===== src/rtl/capture_pkg.sv =====
// capture_pkg -- shared widths and FIFO entry type for capture_sync_fifo.
//   CODE_W  : width of a captured code
//   TS_W    : width of the optional capture timestamp
//   entry_t : one FIFO entry (code, plus timestamp when CAPTURE_TIMESTAMP_EN
//             is defined)
package capture_pkg;

    localparam int CODE_W = 4;
    localparam int TS_W   = 16;

    typedef struct packed {
`ifdef CAPTURE_TIMESTAMP_EN
        logic [TS_W-1:0]   ts;
`endif
        logic [CODE_W-1:0] code;
    } entry_t;

endpackage


===== src/rtl/capture_sync_fifo_if.sv =====
// capture_sync_fifo_if -- consumer-side bundle of capture_sync_fifo.
//   out_valid     : FIFO head holds a code
//   out_ready     : consumer accepts the head this cycle
//   out_code      : code at FIFO head
//   count         : current occupancy
//   overflow      : sticky, a capture event was dropped
//   out_timestamp : head timestamp (only with CAPTURE_TIMESTAMP_EN)
// master = FIFO side, slave = consumer side.
interface capture_sync_fifo_if #(
    parameter int DEPTH = 8
);
    import capture_pkg::*;

    logic                     out_valid;
    logic                     out_ready;
    logic [CODE_W-1:0]        out_code;
    logic [$clog2(DEPTH):0]   count;
    logic                     overflow;
`ifdef CAPTURE_TIMESTAMP_EN
    logic [TS_W-1:0]          out_timestamp;

    modport master (output out_valid, out_code, count, overflow, out_timestamp,
                    input  out_ready);
    modport slave  (input  out_valid, out_code, count, overflow, out_timestamp,
                    output out_ready);
`else
    modport master (output out_valid, out_code, count, overflow,
                    input  out_ready);
    modport slave  (input  out_valid, out_code, count, overflow,
                    output out_ready);
`endif

endinterface


===== src/rtl/sync_chain.sv =====
// sync_chain -- plain flop chain used to bring an asynchronous bus into clk.
//   clk, reset : clock, synchronous active-high reset (clears every stage)
//   d          : asynchronous input
//   q          : output of the last stage
module sync_chain #(
    parameter int STAGES = 2,
    parameter int WIDTH  = 1
) (
    input  logic             clk,
    input  logic             reset,
    input  logic [WIDTH-1:0] d,
    output logic [WIDTH-1:0] q
);

    logic [STAGES-1:0][WIDTH-1:0] stg;

    always_ff @(posedge clk) begin
        if (reset) begin
            stg <= '0;
        end else begin
            stg[0] <= d;
            for (int i = 1; i < STAGES; i++) stg[i] <= stg[i-1];
        end
    end

    assign q = stg[STAGES-1];

endmodule


===== src/rtl/capture_sync_fifo.sv =====
// capture_sync_fifo -- synchronizes an asynchronous capture flag/code pair,
// turns each flag rising edge into one push, and buffers the codes in a
// first-word fall-through FIFO.
//   clk, reset        : clock, synchronous active-high reset
//   flag_async        : asynchronous capture flag
//   code_async        : captured code, stable while flag_async is high
//   out (master)      : out_valid/out_ready/out_code/count/overflow
//                       (+ out_timestamp)
// Optional feature: define CAPTURE_TIMESTAMP_EN to stamp every entry with a
// free-running 16-bit cycle count and expose it as out.out_timestamp.
module capture_sync_fifo
    import capture_pkg::*;
#(
    parameter int DEPTH       = 8,
    parameter int SYNC_STAGES = 2
) (
    input  logic                       clk,
    input  logic                       reset,
    input  logic                       flag_async,
    input  logic [CODE_W-1:0]          code_async,
    capture_sync_fifo_if.master        out
);

    localparam int PTR_W = $clog2(DEPTH);
    localparam int CNT_W = PTR_W + 1;

    // ---------------- synchronizers ----------------
    logic              flag_s;
    logic [CODE_W-1:0] code_s;

    sync_chain #(.STAGES(SYNC_STAGES), .WIDTH(1)) u_flag_sync (
        .clk(clk), .reset(reset), .d(flag_async), .q(flag_s)
    );
    sync_chain #(.STAGES(SYNC_STAGES), .WIDTH(CODE_W)) u_code_sync (
        .clk(clk), .reset(reset), .d(code_async), .q(code_s)
    );

    // ---------------- edge detect ----------------
    // The detected edge is registered together with its code so the push
    // happens on the following edge; this gives the fixed SYNC_STAGES+2
    // latency and keeps the FIFO write path off the edge-detect logic.
    logic              flag_prev;
    logic              evt;
    logic [CODE_W-1:0] evt_code;

    always_ff @(posedge clk) begin
        if (reset) begin
            flag_prev <= 1'b0;
            evt       <= 1'b0;
            evt_code  <= '0;
        end else begin
            flag_prev <= flag_s;
            evt       <= flag_s & ~flag_prev;
            evt_code  <= code_s;
        end
    end

`ifdef CAPTURE_TIMESTAMP_EN
    logic [TS_W-1:0] ts_cnt;

    always_ff @(posedge clk) begin
        if (reset) ts_cnt <= '0;
        else       ts_cnt <= ts_cnt + TS_W'(1);
    end
`endif

    // ---------------- FIFO ----------------
    entry_t           mem [DEPTH];
    entry_t           wr_e;
    entry_t           head;
    logic [PTR_W-1:0] wptr, rptr;
    logic [CNT_W-1:0] cnt;
    logic             ovf;
    logic             full, pop, push, drop;

    assign full = (cnt == CNT_W'(DEPTH));
    assign pop  = (cnt != '0) && out.out_ready;
    // A full FIFO still accepts the new code when the head leaves this cycle.
    assign push = evt && (!full || pop);
    assign drop = evt && full && !pop;

    always_comb begin
        wr_e      = '0;
        wr_e.code = evt_code;
`ifdef CAPTURE_TIMESTAMP_EN
        wr_e.ts   = ts_cnt;
`endif
    end

    always_ff @(posedge clk) begin
        if (!reset && push) mem[wptr] <= wr_e;
    end

    always_ff @(posedge clk) begin
        if (reset) begin
            wptr <= '0;
            rptr <= '0;
            cnt  <= '0;
            ovf  <= 1'b0;
        end else begin
            if (push) wptr <= wptr + PTR_W'(1);
            if (pop)  rptr <= rptr + PTR_W'(1);
            case ({push, pop})
                2'b10:   cnt <= cnt + CNT_W'(1);
                2'b01:   cnt <= cnt - CNT_W'(1);
                default: cnt <= cnt;
            endcase
            if (drop) ovf <= 1'b1;
        end
    end

    assign head          = mem[rptr];
    assign out.out_valid = (cnt != '0);
    assign out.out_code  = out.out_valid ? head.code : '0;
    assign out.count     = cnt;
    assign out.overflow  = ovf;
`ifdef CAPTURE_TIMESTAMP_EN
    assign out.out_timestamp = out.out_valid ? head.ts : '0;
`endif

endmodule


===== src/flat_wrapper.sv =====
// flat-port wrapper written by rule: the top's interface ports become plain ports
module capture_sync_fifo_flat import capture_pkg::*;
#(
    parameter int DEPTH       = 8,
    parameter int SYNC_STAGES = 2
)
  (clk, reset, flag_async, code_async, out_out_valid, out_out_code, out_count, out_overflow, out_out_ready);
  capture_sync_fifo_if #(.DEPTH(DEPTH)) out_i ();
  input  logic clk;
  input  logic reset;
  input  logic flag_async;
  input  logic [CODE_W-1:0] code_async;
  output wire logic [$bits(out_i.out_valid)-1:0] out_out_valid;
  output wire logic [$bits(out_i.out_code)-1:0] out_out_code;
  output wire logic [$bits(out_i.count)-1:0] out_count;
  output wire logic [$bits(out_i.overflow)-1:0] out_overflow;
  input wire logic [$bits(out_i.out_ready)-1:0] out_out_ready;
  assign out_out_valid = out_i.out_valid;
  assign out_out_code = out_i.out_code;
  assign out_count = out_i.count;
  assign out_overflow = out_i.overflow;
  assign out_i.out_ready = out_out_ready;
  capture_sync_fifo #(.DEPTH(DEPTH), .SYNC_STAGES(SYNC_STAGES)) u_core (.clk(clk), .reset(reset), .flag_async(flag_async), .code_async(code_async), .out(out_i));
endmodule

===== config.mk =====
export PLATFORM = asap7
export DESIGN_NAME = capture_sync_fifo_flat
export DESIGN_NICKNAME = d
export VERILOG_FILES = /design/src/rtl/capture_pkg.sv /design/src/rtl/capture_sync_fifo_if.sv /design/src/rtl/sync_chain.sv /design/src/rtl/capture_sync_fifo.sv /design/src/flat_wrapper.sv
export SDC_FILE = /design/constraint.sdc
export NUM_CORES = 1
export LEC_CHECK = 0
export ABC_AREA = 0
export ABC_CLOCK_PERIOD_IN_PS = 270
export BUFFER_PORTS_ARGS = -buffer_cell BUFx2_ASAP7_75t_R
export CORE_ASPECT_RATIO = 0.75
export CORE_MARGIN = 1.2
export CORE_UTILIZATION = 56
export CORNER = BC
export CTS_BUF_LIST = BUFx4_ASAP7_75t_R BUFx8_ASAP7_75t_R
export CTS_CLUSTER_SIZE = 24
export DETAILED_ROUTE_END_ITERATION = 10
export HOLD_SLACK_MARGIN = 5.0
export MAX_ROUTING_LAYER = M5
export PLACE_DENSITY = 0.76
export SYNTH_ARGS = -nofsm -noshare
export SYNTH_HDL_FRONTEND = slang
export SYNTH_SLANG_ARGS = --single-unit

===== constraint.sdc =====
# times in ps, capacitances in fF
create_clock -name clk -period 270 [get_ports clk]
set_input_delay 13.5 -clock clk [delete_from_list [all_inputs] [get_ports clk]]
set_output_delay 13.5 -clock clk [all_outputs]
set_load 1 [all_outputs]

# Word level (Yosys, flattened, before mapping)
# Memory sizes are Yosys's and may differ from the RTL's. A register that Yosys moved wholly into a read port is not among the register bits.
# Index checks and enable logic that the tools add are counted.
[word_totals]
ff_bits = 27
ram_bits = 32
out_inout_bits = 10
wordCells = 38
n_memories = 1
[mem_list]
columns = ["memory", "words", "width", "rd", "rd_ports_with_merged_regs", "write_ports", "line_no", "source"]
rows = [
  ["u_core.mem", 8, 4, 1, 1, 1, "capture_sync_fifo.sv:68", "entry_t mem [DEPTH];"],
]
[op_classes]
addsub = 4
n_eq_ne = 3
n_mux = 6
bitwise = 2
n_reduce_logical = 11
[op_table]
columns = ["cell", "count"]
rows = [
  ["4-bit case mux with 2 select lines", 1],
  ["3-bit by 1-bit adder with 3-bit output (second input constant)", 2],
  ["3-bit two-way mux", 2],
  ["1-bit logical AND", 5],
  ["4-bit by 1-bit adder with 4-bit output (second input constant)", 1],
  ["4-bit equality test (second input constant)", 1],
  ["4-bit two-way mux", 1],
  ["4-bit nonzero test", 1],
  ["4-bit by 1-bit subtractor with 4-bit output (second input constant)", 1],
  ["1-bit zero test", 3],
  ["2-bit by 1-bit equality test with 1-bit output (second input constant)", 1],
  ["2-bit equality test (second input constant)", 1],
  ["1-bit two-way mux", 2],
  ["2-bit nonzero test", 1],
  ["1-bit AND", 1],
  ["1-bit logical OR", 1],
  ["1-bit NOT", 1],
]

# Depth between registers and ports, before layout
# Gate-level depths: netlist of the first run.
[depth]
word_depth = 7
mapped_depth = 9

# Cells and area by module
# A second synthesis of the first run with hierarchy kept.
[hier_totals]
cells_unflattened = 305
area_unflattened_um2 = 40.970
[modules_own_cells]
columns = ["module", "instances", "cells_per_inst", "area_each_um2", "seq_area_each_um2"]
rows = [
  ["capture_sync_fifo", 1, 274, 36.231, 15.163],
  ["sync_chain (u_core.u_code_sync)", 1, 25, 3.820, 2.333],
  ["sync_chain (u_core.u_flag_sync)", 1, 6, 0.919, 0.583],
]

# Least setup slack after synthesis of the first run
# Ideal clock, no wire load.
[synth_timing]
path_type = "register -> register"
from = "reg u_core.cnt[2], in the netlist u_core.out.count[2]"
to = "reg u_core.cnt[2], in the netlist u_core.out.count[2]"
setup_ps = 14.0
t_arrival_ps = 201.8
t_required_ps = 256.0
slack_ps = 54.3
path_stages_with_launch = 9
n_path_buf = 1
synth_period_minus_slack_ps = 215.7
path_cell_list = "DFFHQNx1 > NAND3x2 > OA211x2 > BUFx3 > FAx1 > AND3x1 > OA21x2 > OR3x1 > AOI21x1"
[synth_between]
elab_chain_cells = 6
word_cells_on_any_way = 12
cone_classes = "add/sub: 2; eq/ne: 3; mux: 1; reduce/logical: 6"
[synth_rtl]
columns = ["element", "line_no", "source"]
rows = [
  ["start, declared", "capture_sync_fifo.sv:72", "logic [CNT_W-1:0] cnt;"],
  ["start signal, assigned", "capture_sync_fifo.sv:104", "2'b10: cnt <= cnt + CNT_W'(1);"],
  ["start signal, assigned", "capture_sync_fifo.sv:105", "2'b01: cnt <= cnt - CNT_W'(1);"],
  ["start signal, assigned", "capture_sync_fifo.sv:106", "default: cnt <= cnt;"],
  ["4-bit equality test / 4-bit nonzero test (equally long branches)", "capture_sync_fifo.sv:76, capture_sync_fifo.sv:77", ""],
  ["1-bit zero test / 1-bit logical AND (equally long branches)", "capture_sync_fifo.sv:79, capture_sync_fifo.sv:77", ""],
  ["1-bit logical OR", "capture_sync_fifo.sv:79", "assign push = evt && (!full || pop);"],
  ["1-bit logical AND", "capture_sync_fifo.sv:79", ""],
  ["2-bit by 1-bit equality test with 1-bit output / 2-bit equality test (equally long branches)", "capture_sync_fifo.sv:103", "case ({push, pop})"],
  ["4-bit case mux with 2 select lines / 2-bit nonzero test (equally long branches)", "--", ""],
]
# Parallel ways exist; a longest one is shown, timed or not.
# A chain may end at the register's enable or synchronous reset.

==> run_results.csv, run 1 <==
group,metric,value,unit
yosys,synth_top_area_share,0.453,
sta,finalHoldViolCount,0,
clock_tree,root_buffer,"BUFx4",
clock_tree,cts-root-to-sink-buffers,2,
final_layout,mostFrequentLayoutCells,"62 x DFFHQNx1, 38 x AND3x1, 37 x BUFx2",
route,drcViolationCount,0,
final_layout,antenna-diode-count,0,
final_layout,final_cell_count_no_fill,381,
route,final_antenna_net_count,0,
final_layout,syn_to_final_growth,11.5,%
place,io_buffer_count,17,
sta,rsz0062_at_grt,"false",
global_route,grt.total_usage,0.0913,
power,netSwitchingFraction,0.351,
yosys,synth_cells,290,
setup_path,rr_startpoint,"u_core.out.count[0]$_SDFFE_PP0P_",
route,m2_length,280,µm
clock_tree,clock_sink_count,62,
hold_path,min-delay-path-class,"in -> reg",
sta,timing.final.setup_violations,0,
yosys,syn-cell-area,39.9,µm²
clock_tree,cts-buffers-inserted,9,
yosys,syn-num-nets,299,
hold_path,timing.hold.worst_path_depth,5,
global_route,grt-ovfl-total,0,
final_layout,layout.filler_cells,337,
sta,period_share,0.843,
status,outcome,"complete, no violations",
place,dpl.cell_count,345,
power,cellInternalPower,627,µW
route,dr_wl_m3,307,µm
yosys,async_reset_ff_frac,0,
final_layout,drive_above_1_share,0.316,
yosys,seq_area_frac_synth,0.453,
route,wl_m4,49,µm
yosys,post_synth_main_area_contributors,"DFFHQNx1 45%, AOI21x1 10%, AND3x1 8.3%, OA211x2 6.1%, NAND2x1 5.0%",
hold_path,worst_hold_startpoint,"flag_async",
clock_tree,h_tree_level_count,3,
sta,max-slew-margin-rel,0.766,
sta,fmax,4390,MHz
power,p_seq_frac,0.441,
sta,fin_ws,42.4,ps
yosys,synth_cell_type_count,29,
die,die_width,12.2,µm
yosys,synth_area_per_cell,0.138,µm²
sta,final_period_minus_worst_setup_slack,228,ps
route,detail_route.wirelength,654,µm
setup_path,critical_path.reg2reg.endpoint,"u_core.out.count[2]$_SDFFE_PP0P_",
clock_tree,insertion_delay_to_the_later_sink_of_the_worst_skew_pair,46,ps
yosys,dominantRegCellSynth,"DFFHQNx1",
setup_path,critPathRequiredTime,257,ps
power,power_per_standard_cell_area,21700,mW/mm²
power,p_comb_frac,0.297,
sta,worst_hold_slack,12.5,ps
power,report.power.total,966,µW
setup_path,worst-r2r-setup-slack,44,ps
sta,setup_tns,0,ps
final_layout,finish.net_count,333,
setup_path,r2r_cells,7,
place,hpwl_after_dpl,453,µm
clock_tree,cts.clk_slew.worst_paths,18,ps
setup_path,worst_setup_path_start_kind,"flop",
power,vdd_ir_drop_max,5.76,mV
yosys,synth.largest_area_cell,"DFFHQNx1",
sta,final-max-slew-violation-count,0,
hold_path,whs_endpoint,"u_core.u_flag_sync.stg[0]$_SDFF_PP0_",
power,power.static_leakage,28.9,nW
final_layout,mostFrequentLayoutCell,"DFFHQNx1",
die,die_height,9.71,µm
yosys,ys_ff_latch,62,
route,vias,2567,
clock_tree,tritoncts_clock_tree,"built",
place,detailedPlace.worstSlack,51.7,ps
route,firstDrtPassIters,4,
global_route,grt_start_max_net_pins,33,
sta,worst_slew_pin_slew,74.9,ps
setup_path,path_max_fanout,32,
die,fp.dieArea,118,µm²
die,ioPinCount,18,
route,drt-initial-drc-count,53,
route,drt-wirelength-per-cell,1.72,µm
yosys,synthesis.yosys.warnings,1,
die,floorplan.initialDensity,0.589,
setup_path,worst_setup_path_end_kind,"output port",
setup_path,worstPathArrival,214,ps
global_route,grt_pass1_wl,1090,µm
power,switching_pwr,339,µW
job,maxCapViolCount,0,
global_route,via_count_of_the_first_global_routing_pass,2307,
die,coreArea,67.9,µm²
die,core.rowCount,26,
setup_path,critical_path_class,"reg -> out",
place,place_congestion,0.599,
power,clockPowerShare,0.262,
sta,worst_clock_skew,2.67,ps
route,vias_per_cell,6.74,
## metal layers
metal  share of wire  up-vias  GRT usage
M1                 -     1055          -
M2              0.43     1380      0.169
M3              0.47      113      0.129
M4             0.075       19     0.0234
M5             0.024        0     0.0224
M6                 0        0          -
M7                 0        -          -
## flip-flops by register name, summed over array words and instances (netlist names), 3 cells and up, named ones only
register,cells
u_core.rptr,3
u_core.evt_code,4
u_core.u_code_sync.q,4
u_core.out.count,4
u_core.wptr,3
u_core.mem,32
u_core.u_code_sync.stg,4
## logic make-up after synthesis
family | count (synthesis) | synth area share
compound gates | 67 | 0.200
xor+xnor | 2 | 0.00803
fa+ha+maj | 1 | 0.00511
buf+inv | 46 | 0.0734
flops | 62 | 0.453
simple gates | 112 | 0.261
## through the flow
stage / util / cell area [µm²]
after floorplan: - / 39.9
after global placement: 0.608 / 41.3
after detailed placement: 0.608 / 41.3
after CTS: 0.656 / 44.5
after global routing: 0.656 / 44.5
final: 0.656 / 44.5
## layout make-up
cell class                 instances  area (µm²)  share of cell area
clock inverter                     7       0.904              0.0203
inverter                          30        1.31              0.0295
tap                               52        1.52              0.0340
sequential                        62        18.1               0.406
clock buffer                       9       0.919              0.0206
timing repair buffer              39        2.87              0.0645
multi-input combinational        182        18.9               0.425
## how the worst max path moves through the flow
stage / startpoint / end / slack (ps) / depth (start not counted)
floorplan: u_core.out.count[2]$_SDFFE_PP0P_ / u_core.out.count[2]$_SDFFE_PP0P_ / 54 / 8
global placement: u_core.out.count[0]$_SDFFE_PP0P_ / u_core.out.count[2]$_SDFFE_PP0P_ / 55 / 7
detailed placement: u_core.out.count[0]$_SDFFE_PP0P_ / u_core.out.count[2]$_SDFFE_PP0P_ / 52 / 7
CTS: flop / out_out_code[1] / 44 / 6
global route: u_core.out.count[0]$_SDFFE_PP0P_ / u_core.out.count[2]$_SDFFE_PP0P_ / 35 / 7
finish: flop / out_out_code[3] / 42 / 6
## critical path: stages, from the launching register on
cell,delay (ps)
DFFHQNx1,37
BUFx3,35
NAND2x1,9
OA211x2,29
OR3x1,22
AND3x1,13
BUFx2,14
## power groups by stage
stage	logic, mW	registers, mW	clock network [mW]
2_1_floorplan	0.253	0.433	0
3_3_place_gp	0.280	0.438	0
3_5_place_dp	0.282	0.439	0
4_1_cts	0.288	0.426	0.255
5_1_grt	0.302	0.428	0.265
6_report	0.287	0.426	0.253
## cells in the mapped netlist (4+ instances only)
cell and count:
DFFHQNx1 62, AND3x1 38, AOI21x1 35, INVx1 30, NAND2x1 23, OA211x2 21, NOR2x1 15, OR3x1 12
AND2x2 10, BUFx2 7, AND4x2 5, BUFx3 5, OAI21x1 5, OA21x2 4
## what timing repair did
action	4_1_cts	5_1_grt
hold buffers	20	0
resized for setup	0	0
setup buffers	0	0
hold endpoints to repair	18	0
Note: power is estimated with default switching activity, not from simulation.
==> run 2: changes to the inputs <==
--- a/config.mk
+++ b/config.mk
@@ -5,8 +5,8 @@
 export SDC_FILE = /design/constraint.sdc
 export NUM_CORES = 1
 export LEC_CHECK = 0
-export ABC_AREA = 0
-export ABC_CLOCK_PERIOD_IN_PS = 270
+export ABC_AREA = 1
+export ABC_CLOCK_PERIOD_IN_PS = 220
 export BUFFER_PORTS_ARGS = -buffer_cell BUFx2_ASAP7_75t_R
 export CORE_ASPECT_RATIO = 0.75
 export CORE_MARGIN = 1.2
==> constraint.sdc (replaced) <==
# times in ps, capacitances in fF
create_clock -name clk -period 220 [get_ports clk]
set_input_delay 11 -clock clk [delete_from_list [all_inputs] [get_ports clk]]
set_output_delay 11 -clock clk [all_outputs]
set_load 1 [all_outputs]
==> run 2 against run 1 <==
Final area rose by 1.3%. Sequential power rose by 15%. Total power rose by 15%. Count of clock-buffer cells in the layout rose by 1. Flip-flop and latch count did not move. Non-clock buffer count rose by 5. Highest routed layer unchanged.
==> run_results.csv, run 2 <==
group,metric,value,unit
setup_path,path_max_fanout,20,
die,floorplan.initialDensity,0.590,
clock_tree,cts_setup_buffers,0,
setup_path,worst_setup_path_end_kind,"flop",
clock_tree,tritoncts_clock_tree,"built",
sta,worst_clock_skew,2.69,ps
place,placement.cell_area,42.2,µm²
power,vdd_ir_drop_max,6.11,mV
global_route,grt_start_max_net_pins,21,
yosys,seq_area_frac_synth,0.447,
final_layout,largest-register,"u_core.mem",
yosys,synth_simple_gate_area_share,0.189,
sta,timing.final.setup_violations,0,
power,power_per_standard_cell_area,24500,mW/mm²
route,vias_per_cell,6.55,
die,coreArea,68.6,µm²
die,ioPinCount,18,
place,io_buffer_count,17,
sta,rsz0062_at_grt,"false",
place,hpwl_after_dpl,458,µm
place,place_congestion,0.611,
place,dpl.cell_count,353,
final_layout,largest_register_ff_count,32,
yosys,synthesis.yosys.warnings,1,
final_layout,mostFrequentLayoutCell,"DFFHQNx1",
die,die_height,9.76,µm
sta,final_period_minus_worst_setup_slack,207,ps
yosys,syn-cell-area,40.5,µm²
sta,max-slew-margin-rel,0.717,
yosys,ys_top_cells_by_count,"62 x DFFHQNx1, 58 x AO21x1, 44 x OAI21x1",
final_layout,antenna-diode-count,0,
sta,worst_slew_pin_slew,90.7,ps
sta,fmax,4830,MHz
route,drcViolationCount,0,
setup_path,worst-r2r-setup-slack,13,ps
final_layout,drive_above_1_share,0.301,
yosys,async_reset_ff_frac,0,
clock_tree,cts-buffers-inserted,9,
yosys,yosys.cell_count.top_type,"DFFHQNx1",
yosys,syn-num-nets,303,
yosys,synth_top_area_share,0.447,
final_layout,syn_to_final_growth,11.4,%
final_layout,final_cell_count_no_fill,388,
power,report.power.total,1.11,mW
global_route,globalRoutem4Util,0.0268,
sta,setup_tns,0,ps
yosys,synth_cells,294,
power,power.static_leakage,28.5,nW
yosys,synthAdderAreaFrac,0.00504,
power,netSwitchingFraction,0.336,
route,vias,2540,
clock_tree,h_tree_level_count,3,
die,fp.dieArea,119,µm²
clock_tree,cts.clk_slew.worst_paths,15,ps
sta,period_share,0.941,
route,drt-wirelength-per-cell,1.64,µm
job,maxCapViolCount,0,
die,die_width,12.2,µm
clock_tree,clock_sink_count,62,
setup_path,worstPathArrival,240,ps
power,cellInternalPower,735,µW
clock_tree,cts-root-to-sink-buffers,2,
clock_tree,root_buffer,"BUFx4",
sta,finalHoldViolCount,0,
yosys,synth_area_per_cell,0.138,µm²
route,final_antenna_net_count,0,
global_route,grt-ovfl-total,0,
setup_path,critical_path_class,"reg -> reg",
route,firstDrtPassIters,4,
global_route,most_used_routing_layer_in_global_routing,"M2",
yosys,synth-compound-area-share,0.295,
die,core.rowCount,26,
power,clockPowerShare,0.256,
yosys,post_synth_xor_area_fraction,0,
yosys,ys_ff_latch,62,
final_layout,finish.net_count,340,
final_layout,design_area,45.1,µm²
hold_path,timing.hold.worst_path_depth,5,
route,detail_route.wirelength,637,µm
final_layout,mostFrequentLayoutCells,"62 x DFFHQNx1, 58 x AO21x1, 44 x OAI21x1",
final_layout,layout.filler_cells,363,
yosys,dominant_combinational_cell_family_by_area_after_synthesis,"compound AO/OA/AOI/OAI gates",
yosys,post_synth_main_area_contributors,"DFFHQNx1 45%, OAI21x1 13%, AO21x1 13%, NOR2x1 4.5%, NAND2x2 3.6%",
yosys,synth.largest_area_cell,"DFFHQNx1",
global_route,via_count_of_the_first_global_routing_pass,2332,
yosys,dominantRegCellSynth,"DFFHQNx1",
hold_path,min-delay-path-class,"in -> reg",
clock_tree,insertion_delay_to_the_later_sink_of_the_worst_skew_pair,46,ps
sta,final-max-slew-violation-count,0,
setup_path,critPathRequiredTime,252,ps
setup_path,r2r_cells,8,
global_route,grtUsagem2,0.176,
global_route,groute.layer.m3.usage,0.120,
power,p_seq_frac,0.442,
global_route,grt_pass1_wl,1070,µm
yosys,synth_cell_type_count,25,
power,switching_pwr,371,µW
power,p_comb_frac,0.302,
route,drt-initial-drc-count,80,
status,outcome,"complete, no violations",
global_route,grt.total_usage,0.0916,
setup_path,worst_setup_path_start_kind,"flop",
==> run 2: cell types whose count changed after synthesis, moves of 5 or more <==
cell,change
OA211x2,-21
NOR2x1,+6
OR3x1,-12
NAND2x2,+8
AND3x1,-28
AO21x2,+6
INVx1,-13
BUFx2,+6
NAND2x1,-9
OAI21x1,+39
AO21x1,+58
AND4x2,-5
AOI21x1,-28
==> run 2: path summary, 6_finish.rpt <==
| check | from | to |
|---|---|---|
| worst max-delay path | u_core.out.count[2]$_SDFFE_PP0P_ | u_core.mem[5][1]$_DFFE_PP_ |
| worst min register to register | u_core.u_code_sync.q[0]$_SDFF_PP0_ | u_core.evt_code[0]$_SDFF_PP0_ |
| worst max register to register | u_core.out.count[2]$_SDFFE_PP0P_ | u_core.mem[5][1]$_DFFE_PP_ |
| worst min-delay path | out_out_ready | u_core.rptr[0]$_SDFFE_PP0P_ |
==> run 2: kinds of logic after synthesis <==
family,count (synthesis)
adder cells (fa/ha/maj),1
AND/OR/NAND/NOR,76
flip-flops,62
buffers and inverters,37
AO/OA/AOI/OAI,118
==> run 2: power groups by stage <==
stage	registers, mW	clock network (mW)	logic [mW]
floorplan	0.502	0	0.270
global placement	0.504	0	0.326
detailed placement	0.504	0	0.328
CTS	0.489	0.287	0.335
global route	0.490	0.301	0.351
finish	0.489	0.283	0.334
==> run 2: critical path, cell delays in order, from the launching register on <==
cell,delay [ps]
DFFHQNx1,46
BUFx3,21
INVx4,8
NOR2x2,10
AOI21x1,14
NAND2x2,19
NOR2x2,35
AO21x2,32
OAI21x1,6
==> run 2: per-stage QoR <==
stage	hold slack (ps)	worst slack (ps)	utilization
3_3_place_gp	24.7	19.3	0.616
2_1_floorplan	13.2	0.895	-
4_1_cts	8.81	0.312	0.657
3_5_place_dp	24.8	17.5	0.616
6_report	10.6	12.9	0.657
5_1_grt	8.76	5.55	0.657
==> run 2: area by class of cell <==
type / count / area, µm² / share of cell area
clock buffers: 10 / 1.02 / 0.0226
clock inverters: 6 / 0.452 / 0.0100
inverters: 19 / 0.904 / 0.0200
multi-input cells: 195 / 19.8 / 0.439
flip-flops and latches: 62 / 18.1 / 0.401
well taps: 52 / 1.52 / 0.0336
repair buffers: 44 / 3.32 / 0.0737
==> run 2: repair_timing <==
| item | in CTS | in global routing |
|---|---|---|
| hold buffers | 19 | 0 |
| endpoints found under the setup margin | 0 | 4 |
| endpoints found under the hold margin | 19 | 0 |
| gates resized for setup | 0 | 1 |
==> run 2: routing by layer <==
layer  wire length [µm]  part of all wire
M3                  287              0.45
M4                   57             0.089
M6                    0                 0
M5                   20             0.031
M7                    0                 0
M2                  273              0.43
==> run 3: changes to the inputs <==
--- a/config.mk
+++ b/config.mk
@@ -10,14 +10,17 @@
 export BUFFER_PORTS_ARGS = -buffer_cell BUFx2_ASAP7_75t_R
 export CORE_ASPECT_RATIO = 0.75
 export CORE_MARGIN = 1.2
-export CORE_UTILIZATION = 56
+export CORE_UTILIZATION = 50
 export CORNER = BC
 export CTS_BUF_LIST = BUFx4_ASAP7_75t_R BUFx8_ASAP7_75t_R
 export CTS_CLUSTER_SIZE = 24
 export DETAILED_ROUTE_END_ITERATION = 10
 export HOLD_SLACK_MARGIN = 5.0
 export MAX_ROUTING_LAYER = M5
-export PLACE_DENSITY = 0.76
+export PLACE_DENSITY = 0.69
+export SETUP_SLACK_MARGIN = 50.0
 export SYNTH_ARGS = -nofsm -noshare
 export SYNTH_HDL_FRONTEND = slang
+export SYNTH_HIERARCHICAL = 1
+export SYNTH_MINIMUM_KEEP_SIZE = 0
 export SYNTH_SLANG_ARGS = --single-unit
==> run 3 against run 2 <==
Via count is 13% higher. Synthesized cell count is 14% higher. Non-clock buffer count is 25 higher. Worst hold slack worse by 0.39 ps. Routed wire length is 21% higher. Utilization is 2.5 points lower. Critical endpoint is now out_out_code[3]. Count of clock-buffer cells in the layout is 1 lower. Largest cell class unchanged. Critical path type is now reg -> out. Sequential share of layout area is 5.6 points lower.
==> run_results.csv, run 3 <==
group,metric,value,unit
status,outcome,"complete, no violations",
sta,worst_hold_slack,10.2,ps
yosys,syn-num-nets,345,
setup_path,critPathRequiredTime,209,ps
sta,fmax,4910,MHz
global_route,grt_pass1_wl,1250,µm
route,drcViolationCount,0,
clock_tree,tritoncts_clock_tree,"built",
yosys,synthesis.yosys.warnings,35,
yosys,dominantRegCellSynth,"DFFHQNx1",
setup_path,cpPeakStageDelay,53,ps
place,io_buffer_count,17,
global_route,groute.layer.m3.usage,0.140,
route,firstDrtPassIters,3,
yosys,seq_area_frac_synth,0.422,
die,die_width,13.1,µm
yosys,synth_area_per_cell,0.127,µm²
clock_tree,root_buffer,"BUFx4",
place,detailedPlace.worstSlack,22.2,ps
sta,finalHoldViolCount,0,
sta,rsz0062_at_grt,"true",
final_layout,layout.filler_cells,424,
final_layout,largest-register,"u_core/mem",
place,placement.cell_area,45.4,µm²
yosys,ys_top_cells_by_count,"73 x OAI21x1, 62 x DFFHQNx1, 59 x INVx1",
global_route,most_used_routing_layer_in_global_routing,"M2",
sta,final_period_minus_worst_setup_slack,204,ps
setup_path,worst_setup_path_start_kind,"flop",
yosys,post_synth_main_area_contributors,"DFFHQNx1 42%, OAI21x1 20%, AO21x1 7.6%, INVx1 6.0%, NAND2x1 4.7%",
sta,worst_slew_pin_slew,86.1,ps
route,detail_route.wirelength,771,µm
final_layout,antenna-diode-count,0,
sta,fin_ws,16.3,ps
die,die_height,10.4,µm
yosys,syn-cell-area,42.8,µm²
sta,final-max-slew-violation-count,0,
yosys,ys_ff_latch,62,
die,fp.dieArea,136,µm²
clock_tree,h_tree_level_count,3,
route,drt-initial-drc-count,27,
final_layout,final_cell_count_no_fill,464,
route,vias,2882,
sta,worst_clock_skew,3.05,ps
global_route,grt_start_max_net_pins,16,
final_layout,drive_above_1_share,0.347,
setup_path,worst_setup_path_end_kind,"output port",
power,power.static_leakage,34.5,nW
yosys,synth.largest_area_cell,"DFFHQNx1",
route,final_antenna_net_count,0,
final_layout,largest_register_ff_count,32,
global_route,grtUsagem2,0.172,
final_layout,mostFrequentLayoutCell,"OAI21x1",
sta,timing.final.setup_violations,0,
sta,setup_tns,0,ps
setup_path,worstPathArrival,193,ps
global_route,via_count_of_the_first_global_routing_pass,2627,
clock_tree,insertion_delay_to_the_later_sink_of_the_worst_skew_pair,47,ps
job,maxCapViolCount,0,
power,power_per_standard_cell_area,27800,mW/mm²
die,floorplan.initialDensity,0.514,
die,ioPinCount,18,
clock_tree,cts-root-to-sink-buffers,2,
global_route,grt-ovfl-total,0,
place,hpwl_after_dpl,507,µm
final_layout,syn_to_final_growth,23.0,%
global_route,grt.total_usage,0.0941,
setup_path,path_cells,"BUFx6f -> AO21x1 -> AO21x1 -> NAND2x1 -> OAI21x1 -> NOR2x1 -> BUFx3",
sta,max-slew-margin-rel,0.731,
yosys,synth_cells,336,
hold_path,min-delay-path-class,"in -> reg",
yosys,yosys.cell_count.top_type,"OAI21x1",
die,coreArea,83.3,µm²
setup_path,path_buf_inv,2,
die,core.rowCount,29,
yosys,synth_top_area_share,0.422,
yosys,synth_cell_type_count,22,
power,vdd_ir_drop_max,13.4,mV
setup_path,timing.critical_path.mode_cell,"AO21x1",
final_layout,mostFrequentLayoutCells,"73 x OAI21x1, 58 x DFFHQNx1, 55 x INVx1",
route,drt-wirelength-per-cell,1.66,µm
global_route,globalRoutem4Util,0.0232,
power,report.power.total,1.46,mW
place,place_congestion,0.622,
sta,period_share,0.926,
setup_path,critical_path_class,"reg -> out",
setup_path,path_max_fanout,5,
yosys,async_reset_ff_frac,0,
setup_path,worst_path_dominant_cell_family,"flip-flops",
final_layout,post-route-util,0.632,
final_layout,finish.net_count,410,
place,dpl.cell_count,402,
route,vias_per_cell,6.21,
clock_tree,cts-buffers-inserted,9,
clock_tree,clock_sink_count,62,
clock_tree,cts.clk_slew.worst_paths,17,ps
setup_path,critical-path-slowest-cell,"DFFHQNx2",
final_layout,design_area,52.7,µm²
run 3: path summary, 6_finish.rpt:
path	endpoint	start	slack [ps]	cells past startpoint
max	out_out_code[3]	flop	16	7
min	u_core/out.overflow$_SDFFE_PP0P_	out_out_ready	10	5
max reg2reg	u_core/mem[7][2]$_DFFE_PP_	u_core/out.count[2]$_SDFFE_PP0P_	31	8
min reg2reg	u_core/evt$_SDFF_PP0_	u_core/flag_prev$_SDFF_PP0_	34	1
run 3: cells by family after synthesis:
group                    share of synthesized area
adder cells (fa/ha/maj)                    0.00477
AO/OA/AOI/OAI                                0.287
buffers and inverters                        0.100
flip-flops                                   0.422
AND/OR/NAND/NOR                              0.186
run 3: layout make-up:
| type | count | area, µm² | share of cell area |
|---|---|---|---|
| clock inverter | 7 | 1.09 | 0.0208 |
| clock buffer | 9 | 0.919 | 0.0174 |
| inverter | 63 | 2.95 | 0.0559 |
| timing repair buffer | 69 | 6.25 | 0.119 |
| sequential | 62 | 18.1 | 0.344 |
| tap | 58 | 1.69 | 0.0321 |
| multi-input combinational | 195 | 21.6 | 0.410 |
| timing repair inverter | 1 | 0.0437 | 0.000831 |
run 3: where the power goes:
part	total [mW]	internal, mW	switching (mW)
sequential	0.512	0.477	0.0345
clock	0.311	0.122	0.190
combinational	0.641	0.323	0.318
total	1.46	0.922	0.542
run 3: worst register-to-register path, stage by stage (launching register included):
cell and delay [ps]:
DFFHQNx1 50, INVx3 11, NOR2x2 12, BUFx6f 15
AOI21x1 16, NAND3x1 24, BUFx6f 23, OAI21x1 17
OAI21x1 8
run 3: what timing repair did:
action / 4_1_cts / 5_1_grt
endpoints found under the setup margin: 45 / 47
pin swaps: 20 / 17
hold endpoints to repair: 11 / 0
resized for setup: 27 / 12
hold buffers: 21 / 0
gates cloned: 2 / 0
setup buffers: 18 / 5
run 3: per-layer routing:
layer	wire [µm]	up-vias
M7	0	-
M1	-	1187
M4	54	20
M2	319	1564
M3	382	111
M5	15	0
M6	0	0
